[src/rtl/msg_fifo_sync.sv]
// -----------------------------------------------------------------------------
// msg_fifo_sync
//   Single-clock message FIFO with valid/ready handshakes on both sides and a
//   first-word-fall-through read port. Tracks occupancy, raises a registered
//   almost-full flag at a programmable threshold, supports a synchronous flush
//   and latches a sticky overflow flag when a producer offers data while full.
//
//   DEPTH need not be a power of two: pointers wrap by explicit compare.
//
// Ports
//   clock        in   rising-edge clock
//   reset_n      in   asynchronous active-low reset
//   flush        in   synchronous clear of all contents (beats push/pop)
//   wr_valid     in   producer offers wr_data
//   wr_ready     out  FIFO can accept a message this cycle
//   wr_data      in   message to enqueue
//   rd_valid     out  rd_data holds the oldest message
//   rd_ready     in   consumer takes rd_data this cycle
//   rd_data      out  oldest message (head of queue)
//   count        out  current occupancy, 0..DEPTH
//   almost_full  out  count >= AF_LEVEL
//   overflow     out  sticky: write attempted while full
// -----------------------------------------------------------------------------
module msg_fifo_sync #(
  parameter  int unsigned MSG_WIDTH = 24,
  parameter  int unsigned DEPTH     = 100,
  parameter  int unsigned AF_LEVEL  = 96,
  localparam int unsigned CW        = $clog2(DEPTH + 1)
) (
  input  logic                 clock,
  input  logic                 reset_n,
  input  logic                 flush,
  input  logic                 wr_valid,
  output logic                 wr_ready,
  input  logic [MSG_WIDTH-1:0] wr_data,
  output logic                 rd_valid,
  input  logic                 rd_ready,
  output logic [MSG_WIDTH-1:0] rd_data,
  output logic [CW-1:0]        count,
  output logic                 almost_full,
  output logic                 overflow
);

  localparam int unsigned     PW     = $clog2(DEPTH);
  localparam logic [CW-1:0]   FULL_C = CW'(DEPTH);
  localparam logic [CW-1:0]   AF_C   = CW'(AF_LEVEL);
  localparam logic [PW-1:0]   LAST_C = PW'(DEPTH - 1);

  // Elaboration-time guards on parameter legality.
  if (DEPTH < 2) begin : g_bad_depth
    $error("msg_fifo_sync: DEPTH must be >= 2");
  end
  if ((AF_LEVEL < 1) || (AF_LEVEL > DEPTH)) begin : g_bad_af
    $error("msg_fifo_sync: AF_LEVEL must be in 1..DEPTH");
  end

  // ---------------------------------------------------------------------------
  // State
  // ---------------------------------------------------------------------------
  logic [MSG_WIDTH-1:0] r_mem [DEPTH];
  logic [PW-1:0]        r_wr_ptr;
  logic [PW-1:0]        r_rd_ptr;
  logic [CW-1:0]        r_count;
  logic                 r_almost_full;
  logic                 r_overflow;

  // ---------------------------------------------------------------------------
  // Handshake decode: both flags come straight from the registered count, so
  // there is no combinational path from rd_ready to wr_ready. A full FIFO
  // therefore refuses a write even when a pop happens in the same cycle.
  // ---------------------------------------------------------------------------
  logic w_wr_ready;
  logic w_rd_valid;
  logic w_push;
  logic w_pop;

  assign w_wr_ready = (r_count != FULL_C);
  assign w_rd_valid = (r_count != '0);

  // Flush discards any handshake that happens to complete in its cycle.
  assign w_push = wr_valid & w_wr_ready & ~flush;
  assign w_pop  = w_rd_valid & rd_ready & ~flush;

  // ---------------------------------------------------------------------------
  // Next-state computation
  // ---------------------------------------------------------------------------
  logic [PW-1:0] w_wr_ptr_nxt;
  logic [PW-1:0] w_rd_ptr_nxt;
  logic [CW-1:0] w_count_nxt;
  logic          w_overflow_nxt;

  // NOTE: every signal written in a combinational block gets a default first,
  // so no path through the block can leave it unassigned and infer a latch.
  always_comb begin
    w_wr_ptr_nxt   = r_wr_ptr;
    w_rd_ptr_nxt   = r_rd_ptr;
    w_count_nxt    = r_count;
    w_overflow_nxt = r_overflow;

    if (flush) begin
      w_wr_ptr_nxt   = '0;
      w_rd_ptr_nxt   = '0;
      w_count_nxt    = '0;
      w_overflow_nxt = 1'b0;
    end else begin
      // Explicit wrap compare keeps non-power-of-2 depths correct.
      if (w_push) begin
        w_wr_ptr_nxt = (r_wr_ptr == LAST_C) ? '0 : r_wr_ptr + PW'(1);
      end
      if (w_pop) begin
        w_rd_ptr_nxt = (r_rd_ptr == LAST_C) ? '0 : r_rd_ptr + PW'(1);
      end

      unique case ({w_push, w_pop})
        2'b10:   w_count_nxt = r_count + CW'(1);
        2'b01:   w_count_nxt = r_count - CW'(1);
        default: w_count_nxt = r_count;
      endcase

      if (wr_valid && !w_wr_ready) begin
        w_overflow_nxt = 1'b1;
      end
    end
  end

  // ---------------------------------------------------------------------------
  // Control registers. almost_full is computed from the next count so it is
  // registered together with the count it describes, with no extra lag.
  // ---------------------------------------------------------------------------
  // NOTE: sequential state uses non-blocking assignments so every register
  // samples values from before the edge, independent of statement order.
  always_ff @(posedge clock or negedge reset_n) begin
    if (!reset_n) begin
      r_wr_ptr      <= '0;
      r_rd_ptr      <= '0;
      r_count       <= '0;
      r_almost_full <= 1'b0;
      r_overflow    <= 1'b0;
    end else begin
      r_wr_ptr      <= w_wr_ptr_nxt;
      r_rd_ptr      <= w_rd_ptr_nxt;
      r_count       <= w_count_nxt;
      r_almost_full <= (w_count_nxt >= AF_C);
      r_overflow    <= w_overflow_nxt;
    end
  end

  // ---------------------------------------------------------------------------
  // Storage
  // ---------------------------------------------------------------------------
  // NOTE: the storage array has no reset; contents are only observable once
  // count says they are valid, and leaving it unreset lets it map onto RAM.
  always_ff @(posedge clock) begin
    if (w_push) begin
      r_mem[r_wr_ptr] <= wr_data;
    end
  end

  // ---------------------------------------------------------------------------
  // Outputs
  // ---------------------------------------------------------------------------
  assign wr_ready    = w_wr_ready;
  assign rd_valid    = w_rd_valid;
  assign rd_data     = r_mem[r_rd_ptr];  // FWFT head; undefined while empty
  assign count       = r_count;
  assign almost_full = r_almost_full;
  assign overflow    = r_overflow;

endmodule

[config.mk]
export PLATFORM = ihp-sg13g2
export DESIGN_NAME = msg_fifo_sync
export DESIGN_NICKNAME = d
export VERILOG_FILES = /design/src/rtl/msg_fifo_sync.sv
export SDC_FILE = /design/constraint.sdc
export NUM_CORES = 2
export LEC_CHECK = 0
export ABC_AREA = 1
export CORE_ASPECT_RATIO = 0.75
export CORE_MARGIN = 20
export CORE_UTILIZATION = 50
export CTS_CLUSTER_SIZE = 8
export DETAILED_ROUTE_END_ITERATION = 8
export DONT_BUFFER_PORTS = 1
export PLACE_DENSITY_LB_ADDON = 0.12
export RECOVER_POWER = 100
export SETUP_SLACK_MARGIN = 0.1
export SLEW_MARGIN = 40
export SYNTH_ARGS = -nofsm -noshare
export SYNTH_HDL_FRONTEND = slang
export SYNTH_SLANG_ARGS = --single-unit
[constraint.sdc]
create_clock -name clock -period 4 [get_ports clock]
set_clock_uncertainty 0.15 [all_clocks]
set_input_delay 0.4 -clock clock [delete_from_list [all_inputs] [get_ports clock]]
set_output_delay 0.4 -clock clock [all_outputs]
set_load 0.02 [all_outputs]
* After elaboration in Yosys (flattened, before gate mapping) *
Memories as Yosys holds them, arrays and structs flattened.
Index checks and enable logic that the tools add are counted.

word-level totals
  word-level logic and storage cells = 39
  memory bits (writable) = 2400
  bits of input ports = 29
  flip-flop bits (word level) = 23
  memories kept = 1

operators by class
  $lt $le $gt $ge = 1
  add/subtract/negate cells = 4
  multiplexer cells = 12
  equality and inequality tests = 5
  bitwise logic cells = 5
  reductions and logical operators = 6

memories
  memory  depth  bits a word  rd ports  clocked after memory_dff  wr ports  line  source
  r_mem   100    24           1         0                         1         60    logic [MSG_WIDTH-1:0] r_mem [DEPTH];

operator list
  cell                   count
  $mux W7                7
  $add A7 B1 Y7 const B  3
  $eq A7 B7 Y1 const B   2
  $pmux W7 S2            1
  $ge A7 B7 Y1 const B   1
  $ne A7 B7 Y1 const B   1
  $reduce_bool A7 Y1     1
  $sub A7 B1 Y7 const B  1
  $reduce_bool A2 Y1     3
  $and A1 B1 Y1          4
  $mux W1                4
  $eq A2 B1 Y1 const B   1
  $eq A2 B2 Y1 const B   1
  $logic_and A1 B1 Y1    1
  $logic_not A1 Y1       1
  $not A1 Y1             1

* Logic depth before layout (Yosys ltp) *
  word-level depth = 7
  depth in mapped cells = 19
  depth with buffers taken out = 17

* Least setup slack after synthesis *
OpenSTA, ideal clock, no wires.

  kind = reg2out
  start point = reg r_rd_ptr[1]
  end point = out rd_data[21]
  cell stages (with the launch flop) = 13
  required time = 3450 ps
  arrival = 1375 ps
  setup slack = 2075 ps
  path through = dfrbpq_1 -> buf_4 -> nand2_1 -> buf_2 -> inv_1 -> buf_4 -> buf_8 -> buf_4 -> buf_4 -> buf_2 -> a221oi_1 -> a21o_1 -> o21ai_1

on the way
  cells in the longest elaborated chain, start to end = 1

RTL lines
  what                    line  source
  start, declared         62    logic [PW-1:0] r_rd_ptr;
  start signal, assigned  141   r_rd_ptr <= w_rd_ptr_nxt;
  $mem_v2 Z100 W24        -
  end, declared           38    output logic [MSG_WIDTH-1:0] rd_data,

No other way between the ends.

* Worst setup path after layout *
  start point = reg r_rd_ptr[1]
  end point = out rd_data[22]

Same word-level chain as after synthesis.

==> results by stage <==
Floorplanning:
- From bottom edge to top edge, the die measures 602 µm.
- The die is roughly 790 µm wide.
- The floorplan core area is 0.419 mm².
- The die covers 0.476 mm².
- During tapcell insertion the tool placed 0 well taps.
- The number of I/O pins is between 60 and 70.
- The initial utilization of the core area, before any placement, comes to 50.3%.
- Row generation in the floorplan step produced roughly 150 rows.

Drt:
- Dividing the detail-routed wire length by the instance count gives around 34 µm.
- The remaining routing DRC violations is 0.
- The detailed-route wire length is around 550 mm.
- The final antenna-violating net count is 0.
- Using the TritonRoute via totals, the vias-per-cell ratio works out to between 6 and 7.
- After the first detailed-routing iteration, the DRC count stood at ~6200.
- The first detailed-routing pass took 5 iterations.
- Detailed routing inserted a total of a little under 100k vias.

Global route:
- In the global route stage, overall resource usage came out at 14.2%.
- The first global-routing pass estimated between 700 and 800 mm of wire.
- The initial antenna violation count was 6.
- Summed over all layers, the global routing overflow is 0.
- The number of global-route vias before repair is roughly 98000.
- The largest net degree at the start of global routing is 24.

Clock network:
- After clock tree synthesis, the clock-pin slew on the worst setup and hold paths is ~20 ps.
- Buffers inserted during clock tree synthesis total ~380.
- The maximum buffer depth of the clock tree is 4.
- The clock root buffer is sg13g2_buf_16.
- The tree built by TritonCTS fans out to about 2400 sinks.
- The clock insertion delay at the later pin of the skew report is between 400 and 500 ps.
- The number of levels in the clock H-tree is 6.
- The clock tree from TritonCTS is built.

Timing:
- For the finished layout, the period the worst path requires is about 3700 ps.
- The final hold violation count came to 0.
- The worst path setup slack after routing is 290 ps.
- Based on the critical path, the design can be clocked at up to 0.270 GHz.
- The total count of max-transition violations in the final report is 0.
- Setup repair after global routing could not meet its margin everywhere.
- The number of setup violations in the final report is 0.
- The number of max-fanout violations in the final report is 2.
- Across all hold checks on the routed design, the worst slack comes to between 100 and 150 ps.
- In the finished design, the share of the clock period the worst path needs comes to about 93%.
- The final setup TNS is 0 ps.
- Measured against its own limit, the worst slew margin works out to 59.2%.
- The transition time of the tightest slew-check pin is just over 1000 ps.

Place:
- Input and output buffers added on the ports amount to 0.
- The setup slack at placement is 284 ps.
- Detailed placement finished with a half-perimeter wire length of about 420 mm.
- The placer's final routability congestion estimate is around 0.5.

Cells and area:
- The final net count is roughly 16000.
- The multi-input gate area in the final layout is 0.0751 mm².
- Of the cells placed in the final design, the portion with a size suffix greater than 1 is about 4.3%.
- The area growth from synthesis to layout is 16.5%.
- Counting the fill cells in the layout gives around 22000.
- The register area is 0.119 mm².

Power:
- The portion of total power attributed to the clock network is a little over a third.
- In this run the power spent charging and discharging nets is 0.0113 W.
- The leakage power figure is 12200 nW.
- The worst vdd rail ir drop is 15.7 mV.
- The fraction of power spent switching nets is 18.6%.
- Internal power comes to approximately 0.05 W.
- The sequential share of power is approximately 56%.
- Power spread over the standard cell area amounts to between 200 and 250 mW/mm².
- Combinational logic burns 8.3% of the power.

Yosys:
- The share of the yosys chip area belonging to registers is 56.3%.
- Summed over all instances, the cell type with the most area after synthesis is sg13g2_dfrbpq_1.
- The synthesized area is between 0.2 and 0.25 mm².
- The commonest register cell after synthesis is sg13g2_dfrbpq_1.
- The synthesis warning total is 1.
- In the post-synthesis netlist, the biggest area contributors are sg13g2_dfrbpq_1 (56%), sg13g2_o21ai_1 (11%), sg13g2_nand2_1 (10%), sg13g2_nand3_1 (4.3%), sg13g2_nand2b_1 (3.7%).
- The number of distinct standard cells referenced by the synthesized netlist is 37.
- The top-area cell type share of the netlist area is about 56%.
- The post-synthesis instance total is approximately 13000.
- A synthesized cell averages ~17 µm².
- Counting flops and latches in the post-synthesis netlist gives roughly 2400.

Worst setup path:
- Data arrives at the worst endpoint at between 3000 and 4000 ps.
- The number of buffers and inverters on the critical path is 6.
- The capturing element type of the critical path is an output pin.
- The critical path goes through inv_4, nor2_2, buf_4, buf_2, buf_2, buf_1, a21oi_1, nand3_1, nand3_1, a221oi_1, nor3_1, nor2_1, buf_8.
- At the worst endpoint, the required time is between 3000 and 4000 ps.
- The library cell contributing the largest single delay on the critical path is sg13g2_a221oi_1.
- The startpoint class of the critical path is a register.
- In this design, the stage delay of the slowest critical-path cell is 460 ps.
- The maximum fanout count along the critical path is 8.
- The family of cells with the greatest summed delay on the critical path is buffers and inverters.
- The kind of critical path is register to output pin.

Hold path:
- The min-delay analysis places its worst path in the category register to register.

Status:
- The flow ran to the end, but the final reports show violations.
- The checks that failed: max-fanout violations.

Flow run:
- The max capacitance violation total is 0.
## routing by layer
| metal | up-vias | GRT usage, % | wire (µm) |
|---|---|---|---|
| Metal3 | 3092 | 25.8 | 270000 |
| Metal4 | 90 | 0.716 | 27700 |
| Metal2 | 46800 | 30.5 | 247000 |
| Metal1 | 48800 | - | - |
| Metal5 | - | 0.0857 | 1700 |
## sequential cells by signal (all words and copies together), names as in the netlist
| signal | count |
|---|---|
| r_wr_ptr | 7 |
| count | 7 |
| almost_full | 1 |
| r_mem | 2400 |
| overflow | 1 |
| r_rd_ptr | 7 |
## per-stage QoR
stage                     power [W]  std cells  util [%]  area (µm²)
after floorplan              0.0367      15000         -      228000
after global routing         0.0618      16000      58.6      246000
final                        0.0605      16000      58.6      246000
after global placement       0.0386      15600      54.2      227000
after detailed placement     0.0387      15600      54.2      227000
after CTS                    0.0603      16000      58.6      246000
## layout make-up
type | instances | area share [%]
sequential | 2423 | 48.3
multi-input combinational | 8685 | 30.6
clock buffer | 393 | 7.25
tie | 2400 | 7.09
timing repair buffer | 1976 | 6.38
inverter | 152 | 0.365
antenna | 11 | 0.0244
clock inverter | 1 | 0.00222
## cells by family after synthesis
group	Yosys count	share of synthesized area, %
multiplexers	22	0.189
AO/OA/AOI/OAI	3551	15.9
XOR/XNOR	6	0.0413
flip-flops	2423	56.3
AND/OR/NAND/NOR	5106	19.4
other	1	0.00344
buffers and inverters	1509	8.18
## power by group through the flow
stage	clock network, W	logic (W)	registers (W)
floorplan	0	0.00290	0.0338
global placement	0	0.00482	0.0338
detailed placement	0	0.00484	0.0338
CTS	0.0218	0.00491	0.0336
global route	0.0227	0.00552	0.0336
finish	0.0219	0.00503	0.0336
## synthesized netlist by cell type, types with 2 or more instances
master / number
sg13g2_nand2_1: 2920
sg13g2_o21ai_1: 2672
sg13g2_dfrbpq_1: 2423
sg13g2_nand3_1: 993
sg13g2_nand2b_1: 870
sg13g2_a21oi_1: 445
sg13g2_buf_1: 413
sg13g2_buf_4: 369
sg13g2_buf_2: 359
sg13g2_a22oi_1: 250
sg13g2_buf_8: 174
sg13g2_nor2_1: 143
sg13g2_inv_1: 126
sg13g2_a221oi_1: 124
sg13g2_a21o_1: 59
sg13g2_nor2b_1: 46
sg13g2_nor3_1: 42
sg13g2_dlygate4sd2_1: 41
sg13g2_nor4_1: 25
sg13g2_inv_2: 24
sg13g2_and2_1: 22
sg13g2_mux2_1: 22
sg13g2_nand4_1: 19
sg13g2_nor2_2: 7
sg13g2_nand2_2: 6
sg13g2_nand3b_1: 6
sg13g2_xnor2_1: 5
sg13g2_and3_1: 3
sg13g2_nor3_2: 2
## path summary, 6_finish.rpt
check | startpoint | end | slack, ps | depth (start not counted)
worst max register to register | count[0]$_DFF_PN0_ | r_mem[45][14]$_DFFE_PP_ | 560 | 15
worst min register to register | r_mem[76][23]$_DFFE_PP_ | r_mem[76][23]$_DFFE_PP_ | 130 | 2
min in group asynchronous | reset_n | r_rd_ptr[0]$_DFFE_PN0P_ | 620 | 2
worst min-delay path | r_mem[76][23]$_DFFE_PP_ | r_mem[76][23]$_DFFE_PP_ | 130 | 2
max in group asynchronous | reset_n | overflow$_DFFE_PN0P_ | 2620 | 3
worst max-delay path | r_rd_ptr[1]$_DFFE_PN0P_ | rd_data[22] | 290 | 13
## layout by cell type (no fill, tap or decap), types with 21 or more instances in the layout
cell                  netlist  final
sg13g2_tiehi                1   2400
sg13g2_dfrbpq_1          2423   2421
sg13g2_nor2b_1             46     46
sg13g2_buf_2              359    155
sg13g2_nor4_1              25     21
sg13g2_mux2_1              22     22
sg13g2_inv_1              126    124
sg13g2_nand2b_1           870    869
sg13g2_nor2_1             143    143
sg13g2_inv_2               24     26
sg13g2_o21ai_1           2672   2672
sg13g2_buf_16               1    393
sg13g2_buf_8              174     36
sg13g2_and2_1              22     22
sg13g2_nand2_1           2920   2914
sg13g2_dlygate4sd3_1        0     24
sg13g2_a21oi_1            445    430
sg13g2_nor3_1              42     38
sg13g2_a22oi_1            250    250
sg13g2_buf_1              413   1727
sg13g2_a221oi_1           124    124
sg13g2_buf_4              369     34
sg13g2_nand3_1            993    993
sg13g2_a21o_1              59     59
## worst min-delay path, stage by stage, from the launching register on
cell and delay (ps):
sg13g2_dfrbpq_1 170, sg13g2_nand2_1 40, sg13g2_o21ai_1 40
## timing repair
item                                    CTS  global route
setup buffers                             1             4
pin swaps                                11            39
resized for setup                        44            93
endpoints found under the hold margin    79             2
endpoints found under the setup margin   24            24
hold buffers                             23             1
Power figures use the tool's default switching activity.
